File: src/rtl/timer_alarm_ctrl.sv
// timer_alarm_ctrl
//   Multi-channel alarm scheduler sharing one free-running counter. Each
//   channel is armed with a relative delay and raises a sticky pending flag
//   when the counter reaches its deadline, either one-shot or periodic.
//
// Ports
//   clk        system clock
//   reset      synchronous, active-high reset
//   count      current value of the free-running counter
//   cmd_valid  command strobe, accepted when cmd_valid && cmd_ready
//   cmd_op     0=ARM_ONESHOT 1=ARM_PERIODIC 2=CANCEL 3=ACK
//   cmd_ch     target channel (indices >= CHANNELS match nothing)
//   cmd_delay  relative delay for ARM commands (MSB ignored)
//   cmd_ready  registered; low during reset and the cycle after
//   armed      per-channel, high while the channel is ARMED
//   pending    per-channel sticky alarm flag
//   overrun    per-channel sticky flag: periodic fire while still pending
//   irq        OR of pending, registered in step with pending
module timer_alarm_ctrl #(
  parameter int unsigned WIDTH    = 32,
  parameter int unsigned CHANNELS = 4,
  parameter int unsigned CH_BITS  = 2
) (
  input  logic                clk,
  input  logic                reset,
  input  logic [WIDTH-1:0]    count,
  input  logic                cmd_valid,
  input  logic [1:0]          cmd_op,
  input  logic [CH_BITS-1:0]  cmd_ch,
  input  logic [WIDTH-1:0]    cmd_delay,
  output logic                cmd_ready,
  output logic [CHANNELS-1:0] armed,
  output logic [CHANNELS-1:0] pending,
  output logic [CHANNELS-1:0] overrun,
  output logic                irq
);

  typedef enum logic [1:0] {
    OP_ARM_ONESHOT  = 2'd0,
    OP_ARM_PERIODIC = 2'd1,
    OP_CANCEL       = 2'd2,
    OP_ACK          = 2'd3
  } op_t;

  typedef enum logic [1:0] {
    ST_IDLE,
    ST_ARMED,
    ST_PENDING
  } ch_state_t;

  // Distances of half the counter range or more are treated as "not yet".
  localparam logic [WIDTH-1:0] HALF = {1'b1, {(WIDTH-1){1'b0}}};
  localparam logic [WIDTH-1:0] DMASK = {1'b0, {(WIDTH-1){1'b1}}};

  op_t                op;
  logic               cmd_accept;
  logic [WIDTH-1:0]   d_eff;
  logic [CHANNELS-1:0] pending_nxt;

  assign op         = op_t'(cmd_op);
  assign cmd_accept = cmd_valid && cmd_ready;
  assign d_eff      = cmd_delay & DMASK;

  for (genvar g = 0; g < CHANNELS; g++) begin : g_ch
    ch_state_t        state;
    logic [WIDTH-1:0] deadline;
    logic [WIDTH-1:0] period;
    logic             periodic;
    logic             arm_q;
    logic             pend_q;
    logic             ovr_q;
    logic             pend_nxt;
    logic             sel;
    logic             fire;

    assign sel  = cmd_accept && (cmd_ch == CH_BITS'(g));
    // Wrap-safe "count has reached deadline": sign bit of the modular difference.
    assign fire = (state == ST_ARMED) && ((count - deadline) < HALF);

    // Any command on the channel clears pending and takes priority over a
    // simultaneous fire (an IDLE channel never holds pending, so ACK on IDLE
    // is still a no-op).
    always_comb begin
      pend_nxt = pend_q;
      if (sel)
        pend_nxt = 1'b0;
      else if (fire)
        pend_nxt = 1'b1;
    end

    assign pending_nxt[g] = pend_nxt;
    assign armed[g]       = arm_q;
    assign pending[g]     = pend_q;
    assign overrun[g]     = ovr_q;

    always_ff @(posedge clk) begin
      if (reset) begin
        state    <= ST_IDLE;
        deadline <= '0;
        period   <= '0;
        periodic <= 1'b0;
        arm_q    <= 1'b0;
        pend_q   <= 1'b0;
        ovr_q    <= 1'b0;
      end else begin
        pend_q <= pend_nxt;
        if (sel) begin
          unique case (op)
            OP_ARM_ONESHOT, OP_ARM_PERIODIC: begin
              deadline <= count + d_eff;
              period   <= d_eff;
              periodic <= (op == OP_ARM_PERIODIC);
              state    <= ST_ARMED;
              arm_q    <= 1'b1;
              ovr_q    <= 1'b0;
            end
            OP_CANCEL: begin
              state <= ST_IDLE;
              arm_q <= 1'b0;
              ovr_q <= 1'b0;
            end
            OP_ACK: begin
              ovr_q <= 1'b0;
              if (state == ST_PENDING)
                state <= ST_IDLE;
            end
          endcase
        end else if (fire) begin
          if (periodic) begin
            // Advance from the old deadline, not from count, so no drift accumulates.
            deadline <= deadline + period;
            ovr_q    <= ovr_q | pend_q;
          end else begin
            state <= ST_PENDING;
            arm_q <= 1'b0;
          end
        end
      end
    end
  end

  always_ff @(posedge clk) begin
    if (reset) begin
      cmd_ready <= 1'b0;
      irq       <= 1'b0;
    end else begin
      cmd_ready <= 1'b1;
      irq       <= |pending_nxt;
    end
  end

endmodule
File: config.mk
export PLATFORM = asap7
export DESIGN_NAME = timer_alarm_ctrl
export DESIGN_NICKNAME = d
export VERILOG_FILES = /design/src/rtl/timer_alarm_ctrl.sv
export SDC_FILE = /design/constraint.sdc
export NUM_CORES = 1
export LEC_CHECK = 0
export BUFFER_PORTS_ARGS = -buffer_cell BUFx4_ASAP7_75t_R
export CAP_MARGIN = 20
export CORE_MARGIN = 2
export CORE_UTILIZATION = 69
export CORNER = TC
export DETAILED_ROUTE_END_ITERATION = 8
export PLACE_DENSITY = 0.9
export SYNTH_ARGS = -nofsm -noshare
export SYNTH_HDL_FRONTEND = slang
export SYNTH_SLANG_ARGS = --single-unit
File: constraint.sdc
# times in ps, capacitances in fF
create_clock -name clk -period 1280 [get_ports clk]
set_input_delay 384 -clock clk [delete_from_list [all_inputs] [get_ports clk]]
set_output_delay 384 -clock clk [all_outputs]
set_load 1 [all_outputs]
==> impl_metrics.json, run 1 <==
{
  "yosys_most_used_dff": "DFFHQNx1",
  "ant_nets": 0,
  "grt_first_pass_wirelength_um": 13130,
  "synth_sequential_area_ratio_pct": 21.60,
  "critPathMaxFanout": 17,
  "layout-area-overhead-vs-synth_pct": 0.6370,
  "hold_path_class": "reg2reg",
  "first_iter_violations": 703,
  "die-height_um": 27.32,
  "worst_clock_skew_ps": 9.368,
  "total_core_area_um2": 532.9,
  "design.final.nets": 2936,
  "synth.most_common_cell": "NAND2x1",
  "worst_path_largest_cell_delay_ps": 93,
  "synth_largest_type_area_fraction_pct": 21.60,
  "io_pins": 85,
  "post_cts_resize_count": 0,
  "fin_crit_ps": 838.1,
  "synth_fp_nets": 3076,
  "worst_setup_hold_path_clk_slew_ps": 18,
  "grt_start_max_net_pins": 84,
  "ys_async_sr_fraction_pct": 0,
  "io_buffer_count": 83,
  "worst_ep_arrival_time_ps": 918,
  "crit_path_end_kind": "flip-flop",
  "via_count": 27920,
  "power.internal_uw": 440.7,
  "timing_max_transition_violations_final": 0,
  "critPathKind": "in2reg",
  "wire_length_per_cell_um": 2.880,
  "timing.max_cap.violations": 0,
  "die_area_um2": 746.6,
  "power.share.sequential_pct": 43.8,
  "clock_path_buffers": 3,
  "crit_path_top_delay_cell": "NOR3x1",
  "worst_slew_margin_rel_pct": 23.38,
  "row_count": 85,
  "power.combinational.fraction_pct": 21.7,
  "cts_post_setup_buffers_inserted": 0,
  "max_fclk_mhz": 1193,
  "cp_cell_sequence": "BUFx4 -> INVx1 -> AND3x1 -> NAND2x1 -> BUFx3 -> NOR2x1 -> NOR3x1 -> BUFx3 -> AOI21x1 -> OAI22x1 -> AND2x2",
  "power_switching_share_pct": 29.28,
  "post-route-drc-count": 0,
  "r2r_setup_slack_ps": 701,
  "tritoncts.num_buffers": 18,
  "gr_usage_total_pct": 13.54,
  "drt_pass1_iterations": 4,
  "htreeDepth": 1,
  "timing_hold_violations_final": 0,
  "tritoncts": "built",
  "vias_per_cell": 9.183,
  "drt-m2-wl_um": 2866,
  "startpoint_type": "input pin",
  "unrepaired_setup_endpoints_after_global_routing": "false",
  "clock-sinks": 278,
  "insertedDiodeCount": 0,
  "die_width_um": 27.32,
  "grt_pass1_vias": 24400,
  "mappedNetlistArea_um2": 375.4,
  "drive_gt1_share_pct": 50.12,
  "synth_area_leader_cell": "DFFHQNx1",
  "totalPowerFinal_uw": 623.8,
  "share_of_power_burned_in_the_clock_network_pct": 34.5,
  "p_switching_uw": 182.7,
  "setup_viol_count_final": 0,
  "ys_seq_elements": 278,
  "power_per_cell_area_nw_per_um2": 1651,
  "timing.setup.tns_ps": 0,
  "cts_root_buf": "BUFx8",
  "yosys_warnings": 1,
  "timing.critical_path.required_ps": 1360,
  "hpwl_um": 6647,
  "clk-insertion-delay-late_ps": 92,
  "run_status": "completed",
  "m3WireLength_um": 4429,
  "number_of_different_library_cells_in_the_post_synthesis_netlist": 46,
  "synth_cells": 3000,
  "worstMarginPinSlew_ps": 245.2,
  "routed-wl-m4_um": 1099,
  "leakagePower_nw": 376.4,
  "gp_routability_congestion": 0.6261,
  "ys_top_cells_by_area": "DFFHQNx1, XOR2x2, OA211x2",
  "post_synth_most_frequent_cells": "NAND2x1, DFFHQNx1, OA211x2, XOR2x2, BUFx2",
  "initial_core_util_pct": 70.44,
  "syn-mean-instance-area_um2": 0.1251,
  "grt.overflow.total": 0,
  "crit_top_cell": "BUFx3",
  "ctsHoldBuffers": 0,
  "irDropWorstVdd_uv": 939.7,
  "period_share_pct": 65.48,
  "wirelength_um": 8759
}
## flip-flops by register name, indices dropped and copies added, names as in the netlist
name,flops
g_ch.periodic,4
g_ch.ovr_q,4
g_ch.state,8
cmd_ready,1
g_ch.pend_q,4
g_ch.arm_q,4
g_ch.period,124
g_ch.deadline,128
irq,1
## critical path: cells and delay by family
kind | cells | cell delay [ps]
buffers and inverters | 4 | 149
AO/OA/AOI/OAI | 2 | 38
AND/OR/NAND/NOR | 5 | 321
## metal layers
metal  vias to the layer above  part of all wire (%)  GRT usage [%]
M6                           2                  0.10              0
M4                         256                    13          2.501
M7                           -                 0.046        0.06039
M1                       10210                     -              -
M3                        2158                    51          29.37
M5                           6                   4.0          3.079
M2                       15300                    33          30.11
## cells in the final DEF, fill, tap and decap left out, types with 35 or more instances in the layout
| cell type | instances |
|---|---|
| INVx1 | 108 |
| AOI211x1 | 36 |
| NAND2x1 | 340 |
| OR2x2 | 152 |
| XOR2x2 | 229 |
| NOR2x1 | 107 |
| MAJx2 | 171 |
| DFFHQNx1 | 278 |
| OA21x2 | 149 |
| OAI21x1 | 41 |
| AO21x1 | 156 |
| BUFx4 | 83 |
| AND2x2 | 164 |
| XNOR2x2 | 126 |
| AND3x1 | 46 |
| OR3x1 | 63 |
| AOI21x1 | 49 |
| OA211x2 | 270 |
| AO22x1 | 35 |
## final cells by class
cell class / instances / area, um2
Multi-Input combinational cell: 2355 / 269.6
Sequential cell: 278 / 81.06
Inverter: 109 / 4.811
Tap cell: 170 / 4.957
Clock buffer: 25 / 6.721
Fill cell: 2553 / 155.1
Clock inverter: 6 / 0.7873
Timing Repair Buffer: 98 / 9.783
## logic make-up after synthesis
group,after synthesis,share of synthesized area (%)
flip-flops,278,21.60
XOR/XNOR,358,15.31
adder cells (fa/ha/maj),176,6.250
buffers and inverters,367,6.572
AND/OR/NAND/NOR,964,23.16
AO/OA/AOI/OAI,857,27.11
## power by group through the flow
stage,combinational [mW],clock [mW],sequential [mW]
2_1_floorplan,0.114,0,0.279
3_3_place_gp,0.131,0,0.282
3_5_place_dp,0.133,0,0.282
4_1_cts,0.134,0.214,0.274
5_1_grt,0.139,0.221,0.273
6_report,0.135,0.215,0.273
## metrics by stage
| stage | setup WS [ps] | utilization (%) | std cells | hold WS (ps) | instance area [um2] |
|---|---|---|---|---|---|
| CTS | 463.0 | 70.89 | 3041 | 56.26 | 377.8 |
| global placement | 382.3 | 69.48 | 3010 | 56.01 | 370.3 |
| detailed placement | 373.5 | 69.48 | 3010 | 56.23 | 370.3 |
| floorplan | 539.8 | - | 3000 | 51.91 | 375.4 |
| global route | 445.4 | 70.89 | 3041 | 58.69 | 377.8 |
| finish | 441.9 | 70.89 | 3041 | 56.23 | 377.8 |
## path summary, 6_finish.rpt
check,from,cells after the start,end
max,cmd_ch[1],11,g_ch[0].deadline[0]
min,g_ch[3].ovr_q,1,g_ch[3].ovr_q
min reg2reg,g_ch[3].ovr_q,1,g_ch[3].ovr_q
max reg2reg,cmd_ready,10,g_ch[0].deadline[0]
(Power assumes the default switching activity.)
==> run 2, diff against run 1 <==
--- a/config.mk
+++ b/config.mk
@@ -8,10 +8,10 @@
 export BUFFER_PORTS_ARGS = -buffer_cell BUFx4_ASAP7_75t_R
 export CAP_MARGIN = 20
 export CORE_MARGIN = 2
-export CORE_UTILIZATION = 69
+export CORE_UTILIZATION = 64
 export CORNER = TC
 export DETAILED_ROUTE_END_ITERATION = 8
-export PLACE_DENSITY = 0.9
+export PLACE_DENSITY = 0.85
 export SYNTH_ARGS = -nofsm -noshare
 export SYNTH_HDL_FRONTEND = slang
 export SYNTH_SLANG_ARGS = --single-unit
==> constraint.sdc (replaced) <==
# times in ps, capacitances in fF
create_clock -name clk -period 830 [get_ports clk]
set_input_delay 249 -clock clk [delete_from_list [all_inputs] [get_ports clk]]
set_output_delay 249 -clock clk [all_outputs]
set_load 1 [all_outputs]
==> run 2 against run 1 <==
- critical path depth rose by 1
- largest power group unchanged
- register-to-register slack got worse by 400 ps
- die area rose by 6.7%
- critical path type unchanged
- highest routed layer unchanged
- largest cell class unchanged
==> impl_metrics.json, run 2 (same netlist as run 1, synthesis figures left out) <==
{
  "insertedDiodeCount": 0,
  "htreeDepth": 1,
  "layout_commonest_cell": "NAND2x1",
  "drive_gt1_share_pct": 50.31,
  "drt_pass1_iterations": 4,
  "crit_path_top_delay_cell": "OA211x2",
  "largest_register_ffs": 128,
  "gp_routability_congestion": 0.6512,
  "setup_viol_count_final": 0,
  "num-fill-cells": 2887,
  "ant_nets": 0,
  "max_fclk_mhz": 1548,
  "crit_top_cell": "OA211x2",
  "grt_pass1_vias": 24430,
  "worst_path_largest_cell_delay_ps": 63,
  "top_regs": "g_ch.deadline x128, g_ch.period x124, g_ch.state x8",
  "crit_path_end_kind": "flip-flop",
  "row_count": 89,
  "registers.top_by_ff_count": "g_ch.deadline",
  "hpwl_um": 6742,
  "cp_cell_sequence": "BUFx4 -> XNOR2x2 -> OR5x1 -> OR5x1 -> OA211x2 -> OAI21x1 -> AO211x2 -> OA211x2 -> BUFx10 -> BUFx3 -> NAND2x1 -> OA211x2",
  "initial_core_util_pct": 64.72,
  "timing_hold_violations_final": 0,
  "period_share_pct": 77.84,
  "tritoncts": "built",
  "die-height_um": 28.22,
  "layout-area-overhead-vs-synth_pct": 1.029,
  "die_area_um2": 796.3,
  "post_cts_resize_count": 0,
  "clock_path_buffers": 3,
  "wire_length_per_cell_um": 2.849,
  "final_area_um2": 379.2,
  "final_core_util_pct": 65.38,
  "wirelength_um": 8718,
  "cts_post_setup_buffers_inserted": 0,
  "post-route-drc-count": 0,
  "ctsHoldBuffers": 0,
  "fin_crit_ps": 646.1,
  "via_count": 27880,
  "grt_start_max_net_pins": 100,
  "vias_per_cell": 9.112,
  "critPathKind": "in2reg",
  "timing.max_cap.violations": 0,
  "critPathMaxFanout": 36,
  "irDropWorstVdd_uv": 1524,
  "first_iter_violations": 708,
  "clk-insertion-delay-late_ps": 90,
  "placed_area_um2": 371.7,
  "io_buffer_count": 83,
  "cts_root_buf": "BUFx8",
  "design.final.nets": 2946,
  "worstMarginPinSlew_ps": 237.2,
  "grt.overflow.total": 0,
  "worst_ep_arrival_time_ps": 725,
  "timing_max_transition_violations_final": 0,
  "power_per_cell_area_nw_per_um2": 2551,
  "timing.setup.tns_ps": 0,
  "layout_common_cells": "NAND2x1, DFFHQNx1, OA211x2",
  "finalHoldWorstSlack_ps": 55.65,
  "clock-sinks": 278,
  "timing.critical_path.required_ps": 909,
  "die_width_um": 28.22,
  "worst_setup_hold_path_clk_slew_ps": 17,
  "total_core_area_um2": 580.0,
  "tritoncts.num_buffers": 18,
  "io_pins": 85,
  "worst_clock_skew_ps": 9.722,
  "startpoint_type": "input pin",
  "run_status": "completed",
  "gr_usage_total_pct": 12.51,
  "worst_slew_margin_rel_pct": 25.87,
  "leakagePower_nw": 379.5,
  "grt_first_pass_wirelength_um": 13080,
  "hold_path_class": "reg2reg",
  "unrepaired_setup_endpoints_after_global_routing": "false"
}
==> run 2: cell count changes in the layout (fill, tap and decap cells not counted), sizes merged <==
cell and delta:
INV -4, BUF +16, CKINVDC -1
==> run 2: power breakdown <==
group	internal, mW	switching, mW	total [mW]	leakage, nW
clock network	0.187	0.150	0.337	11.5
registers	0.409	0.0127	0.422	61.1
logic	0.0976	0.111	0.209	307
==> run 2: per-stage QoR <==
| step | total power, mW | cells | worst slack, ps |
|---|---|---|---|
| 2_1_floorplan | 0.6052 | 3000 | 224.8 |
| 3_3_place_gp | 0.6379 | 3028 | 105.6 |
| 3_5_place_dp | 0.6411 | 3028 | 103.8 |
| 4_1_cts | 0.9659 | 3060 | 200.3 |
| 5_1_grt | 0.9833 | 3060 | 183.0 |
| 6_report | 0.9674 | 3060 | 183.9 |
==> run 2: path summary, 6_finish.rpt <==
| path | cells after the start | startpoint | endpoint | slack [ps] |
|---|---|---|---|---|
| max | 12 | count[11] | g_ch[2].deadline[6] | 184 |
| min | 1 | g_ch[3].ovr_q | g_ch[3].ovr_q | 56 |
| max reg2reg | 11 | g_ch[2].deadline[11] | g_ch[2].deadline[6] | 305 |
| min reg2reg | 1 | g_ch[3].ovr_q | g_ch[3].ovr_q | 56 |
==> run 2: per-layer routing <==
metal / routed length, um / GRT usage, % / up-vias / share of wire, %
M2: 2979 / 27.75 / 15500 / 34
M5: 240 / 1.967 / 8 / 2.8
M6: 2 / 0.007670 / 4 / 0.023
M3: 4478 / 27.60 / 1945 / 51
M4: 1004 / 2.647 / 196 / 12
M7: 12 / 0.1543 / - / 0.14
M1: - / - / 10230 / -
==> run 2: critical path: cells and delay by family <==
family                    cells  cell delay [ps]
AOI/OAI and AO/OA             5              191
buffers and inverters         3              115
and+or+nand+nor               3              102
xor gates and xnor gates      1               40
==> run 2: layout make-up <==
cell class / count / area [um2] / share of cell area, %
Clock buffer: 31 / 7.509 / 1.980
Clock inverter: 1 / 0.07290 / 0.01922
Inverter: 109 / 4.811 / 1.269
Multi-Input combinational cell: 2355 / 269.6 / 71.10
Sequential cell: 278 / 81.06 / 21.38
Tap cell: 178 / 5.190 / 1.369
Timing Repair Buffer: 108 / 10.95 / 2.887
==> run 3, diff against run 2 <==
--- a/config.mk
+++ b/config.mk
@@ -8,10 +8,10 @@
 export BUFFER_PORTS_ARGS = -buffer_cell BUFx4_ASAP7_75t_R
 export CAP_MARGIN = 20
 export CORE_MARGIN = 2
-export CORE_UTILIZATION = 64
+export CORE_UTILIZATION = 58
 export CORNER = TC
 export DETAILED_ROUTE_END_ITERATION = 8
-export PLACE_DENSITY = 0.85
+export PLACE_DENSITY = 0.81
 export SYNTH_ARGS = -nofsm -noshare
 export SYNTH_HDL_FRONTEND = slang
 export SYNTH_SLANG_ARGS = --single-unit
==> constraint.sdc (replaced) <==
# times in ps, capacitances in fF
create_clock -name clk -period 560 [get_ports clk]
set_input_delay 168 -clock clk [delete_from_list [all_inputs] [get_ports clk]]
set_output_delay 168 -clock clk [all_outputs]
set_load 1 [all_outputs]
==> run 3 against run 2 <==
- global-route usage fell by 0.58 points
- critical path depth rose by 1
- clock power rose by 57%
- worst hold slack got worse by 1.3 ps
- flip-flop and latch count did not move
- core utilization fell by 3.9 points
- count of clock-buffer cells in the layout did not move
- via count rose by 1.6%
- final area rose by 3.3%
- cell count rose by 5.1%
- largest cell class unchanged
==> impl_metrics.json, run 3 (same netlist as run 1, synthesis figures left out) <==
{
  "total_core_area_um2": 637.3,
  "worst_setup_hold_path_clk_slew_ps": 25,
  "tritoncts": "built",
  "die_area_um2": 866.7,
  "drive_gt1_share_pct": 52.01,
  "final_core_util_pct": 61.48,
  "layout-area-overhead-vs-synth_pct": 4.377,
  "post_cts_resize_count": 0,
  "critPathMaxFanout": 14,
  "cts_root_buf": "BUFx8",
  "timing.max_cap.violations": 0,
  "rr_endpoint": "g_ch[2].deadline[22]",
  "reg2regPathDepth": 12,
  "timing.critical_path.required_ps": 640,
  "tritoncts.num_buffers": 18,
  "die_width_um": 29.44,
  "power_per_cell_area_nw_per_um2": 3781,
  "via_count": 28340,
  "crit_path_end_kind": "flip-flop",
  "top_regs": "g_ch.deadline x128, g_ch.period x124, g_ch.state x8",
  "clock-sinks": 278,
  "layout_common_cells": "NAND2x1, DFFHQNx1, OA211x2",
  "ant_nets": 0,
  "multi_input_area_um2": 269.6,
  "totalPowerFinal_mw": 1.481,
  "first_iter_violations": 787,
  "clk-insertion-delay-late_ps": 92,
  "io_buffer_count": 83,
  "wirelength_um": 8989,
  "unrepaired_setup_endpoints_after_global_routing": "false",
  "worst_setup_path_endpoint": "g_ch[1].deadline[0]",
  "drt_pass1_iterations": 4,
  "irDropWorstVdd_uv": 3342,
  "worst_path_largest_cell_delay_ps": 45,
  "timing_hold_violations_final": 0,
  "num-fill-cells": 3166,
  "vias_per_cell": 8.808,
  "grt.overflow.total": 0,
  "clock_path_buffers": 3,
  "hold_path_class": "reg2reg",
  "crit_path_top_delay_cell": "AND5x1",
  "setup_viol_count_final": 0,
  "htreeDepth": 1,
  "reg2reg_from": "g_ch[2].period[0]",
  "cts_post_setup_buffers_inserted": 0,
  "leakagePower_nw": 397.9,
  "design.final.nets": 3048,
  "sequential_cell_area_um2": 81.06,
  "critPathKind": "in2reg",
  "grt_pass1_vias": 24890,
  "cp_cell_sequence": "BUFx4 -> BUFx3 -> XOR2x1 -> OA211x2 -> AND3x1 -> AND5x1 -> OAI21x1 -> NAND2x1 -> AOI211x1 -> BUFx6f -> AO21x1 -> AO22x1 -> AND2x2",
  "max_fclk_mhz": 2025,
  "ctsHoldBuffers": 0,
  "run_status": "completed",
  "worstPathBufferInverterCount": 3,
  "r2r_setup_slack_ps": 85,
  "cpLargestDelayFamily": "compound AO/OA/AOI/OAI gates",
  "period_share_pct": 88.16,
  "io_pins": 85,
  "largest_register_ffs": 128,
  "fin_crit_ps": 493.7,
  "insertedDiodeCount": 0,
  "gr_usage_total_pct": 11.93,
  "hpwl_um": 7015,
  "worst_clock_skew_ps": 10.23,
  "grt_start_max_net_pins": 79,
  "layout_commonest_cell": "NAND2x1",
  "worstMarginPinSlew_ps": 212.0,
  "registers.top_by_ff_count": "g_ch.deadline",
  "die-height_um": 29.44,
  "worst_slew_margin_rel_pct": 33.74,
  "startpoint_type": "input pin",
  "timing_max_transition_violations_final": 0,
  "timing.critical_path.depth": 13,
  "gp_routability_congestion": 0.6321,
  "grt_first_pass_wirelength_um": 13530,
  "wire_length_per_cell_um": 2.794,
  "initial_core_util_pct": 58.90,
  "cp_startpoint": "count[14]",
  "post-route-drc-count": 0,
  "worst_ep_arrival_time_ps": 574,
  "row_count": 93
}
-- run 3: cell types whose count changed in the layout (fill, tap and decap cells not counted), sizes merged --
cell	before	now
BUF	139	241
-- run 3: per-layer routing --
| layer | up-vias | track usage [%] | routed length [um] |
|---|---|---|---|
| M7 | - | 0 | 0 |
| M6 | 0 | 0 | 0 |
| M5 | 0 | 1.912 | 237 |
| M4 | 163 | 1.977 | 915 |
| M3 | 1838 | 26.38 | 4647 |
| M2 | 15910 | 26.96 | 3189 |
| M1 | 10430 | - | - |
-- run 3: layout make-up --
| class | count | share of cell area (%) |
|---|---|---|
| Clock buffer | 31 | 2.043 |
| Clock inverter | 1 | 0.02605 |
| Inverter | 109 | 1.228 |
| Multi-Input combinational cell | 2355 | 68.82 |
| Sequential cell | 278 | 20.69 |
| Tap cell | 233 | 1.734 |
| Timing Repair Buffer | 210 | 5.459 |
-- run 3: how the worst min path moves through the flow --
stage             startpoint  slack, ps             to  cells after the start
6_report       g_ch[3].ovr_q         54  g_ch[3].ovr_q                      1
5_1_grt        g_ch[3].ovr_q         55  g_ch[3].ovr_q                      1
4_1_cts        g_ch[3].ovr_q         55  g_ch[3].ovr_q                      1
3_5_place_dp   g_ch[3].ovr_q         55  g_ch[3].ovr_q                      1
3_3_place_gp   g_ch[3].ovr_q         54  g_ch[3].ovr_q                      1
2_1_floorplan  g_ch[0].ovr_q         52  g_ch[0].ovr_q                      1
-- run 3: stage by stage --
stage	setup slack, ps	TNS (ps)	cell area (um2)	hold WS, ps	instances
global route	61.76	0	391.8	55.47	3217
floorplan	35.79	0	375.4	51.91	3000
detailed placement	-14.67	-372.1	383.7	54.67	3185
finish	66.28	0	391.8	54.38	3217
CTS	74.48	0	391.8	54.65	3217
global placement	-14.57	-214.9	383.7	53.64	3185
-- run 3: worst register-to-register path, stage by stage (launching register included) --
cell	delay, ps
DFFHQNx1	72
NOR2x1	23
FAx1	29
MAJx2	39
AOI211x1	20
OA21x2	32
AOI221x1	37
OR4x1	59
AO21x1	40
NAND2x1	28
XNOR2x2	40
NAND2x1	10
AO32x1	28
-- run 3: power by group --
part           internal [mW]  switching, mW
Sequential             0.606         0.0187
Combinational          0.160          0.169
Clock                  0.300          0.228
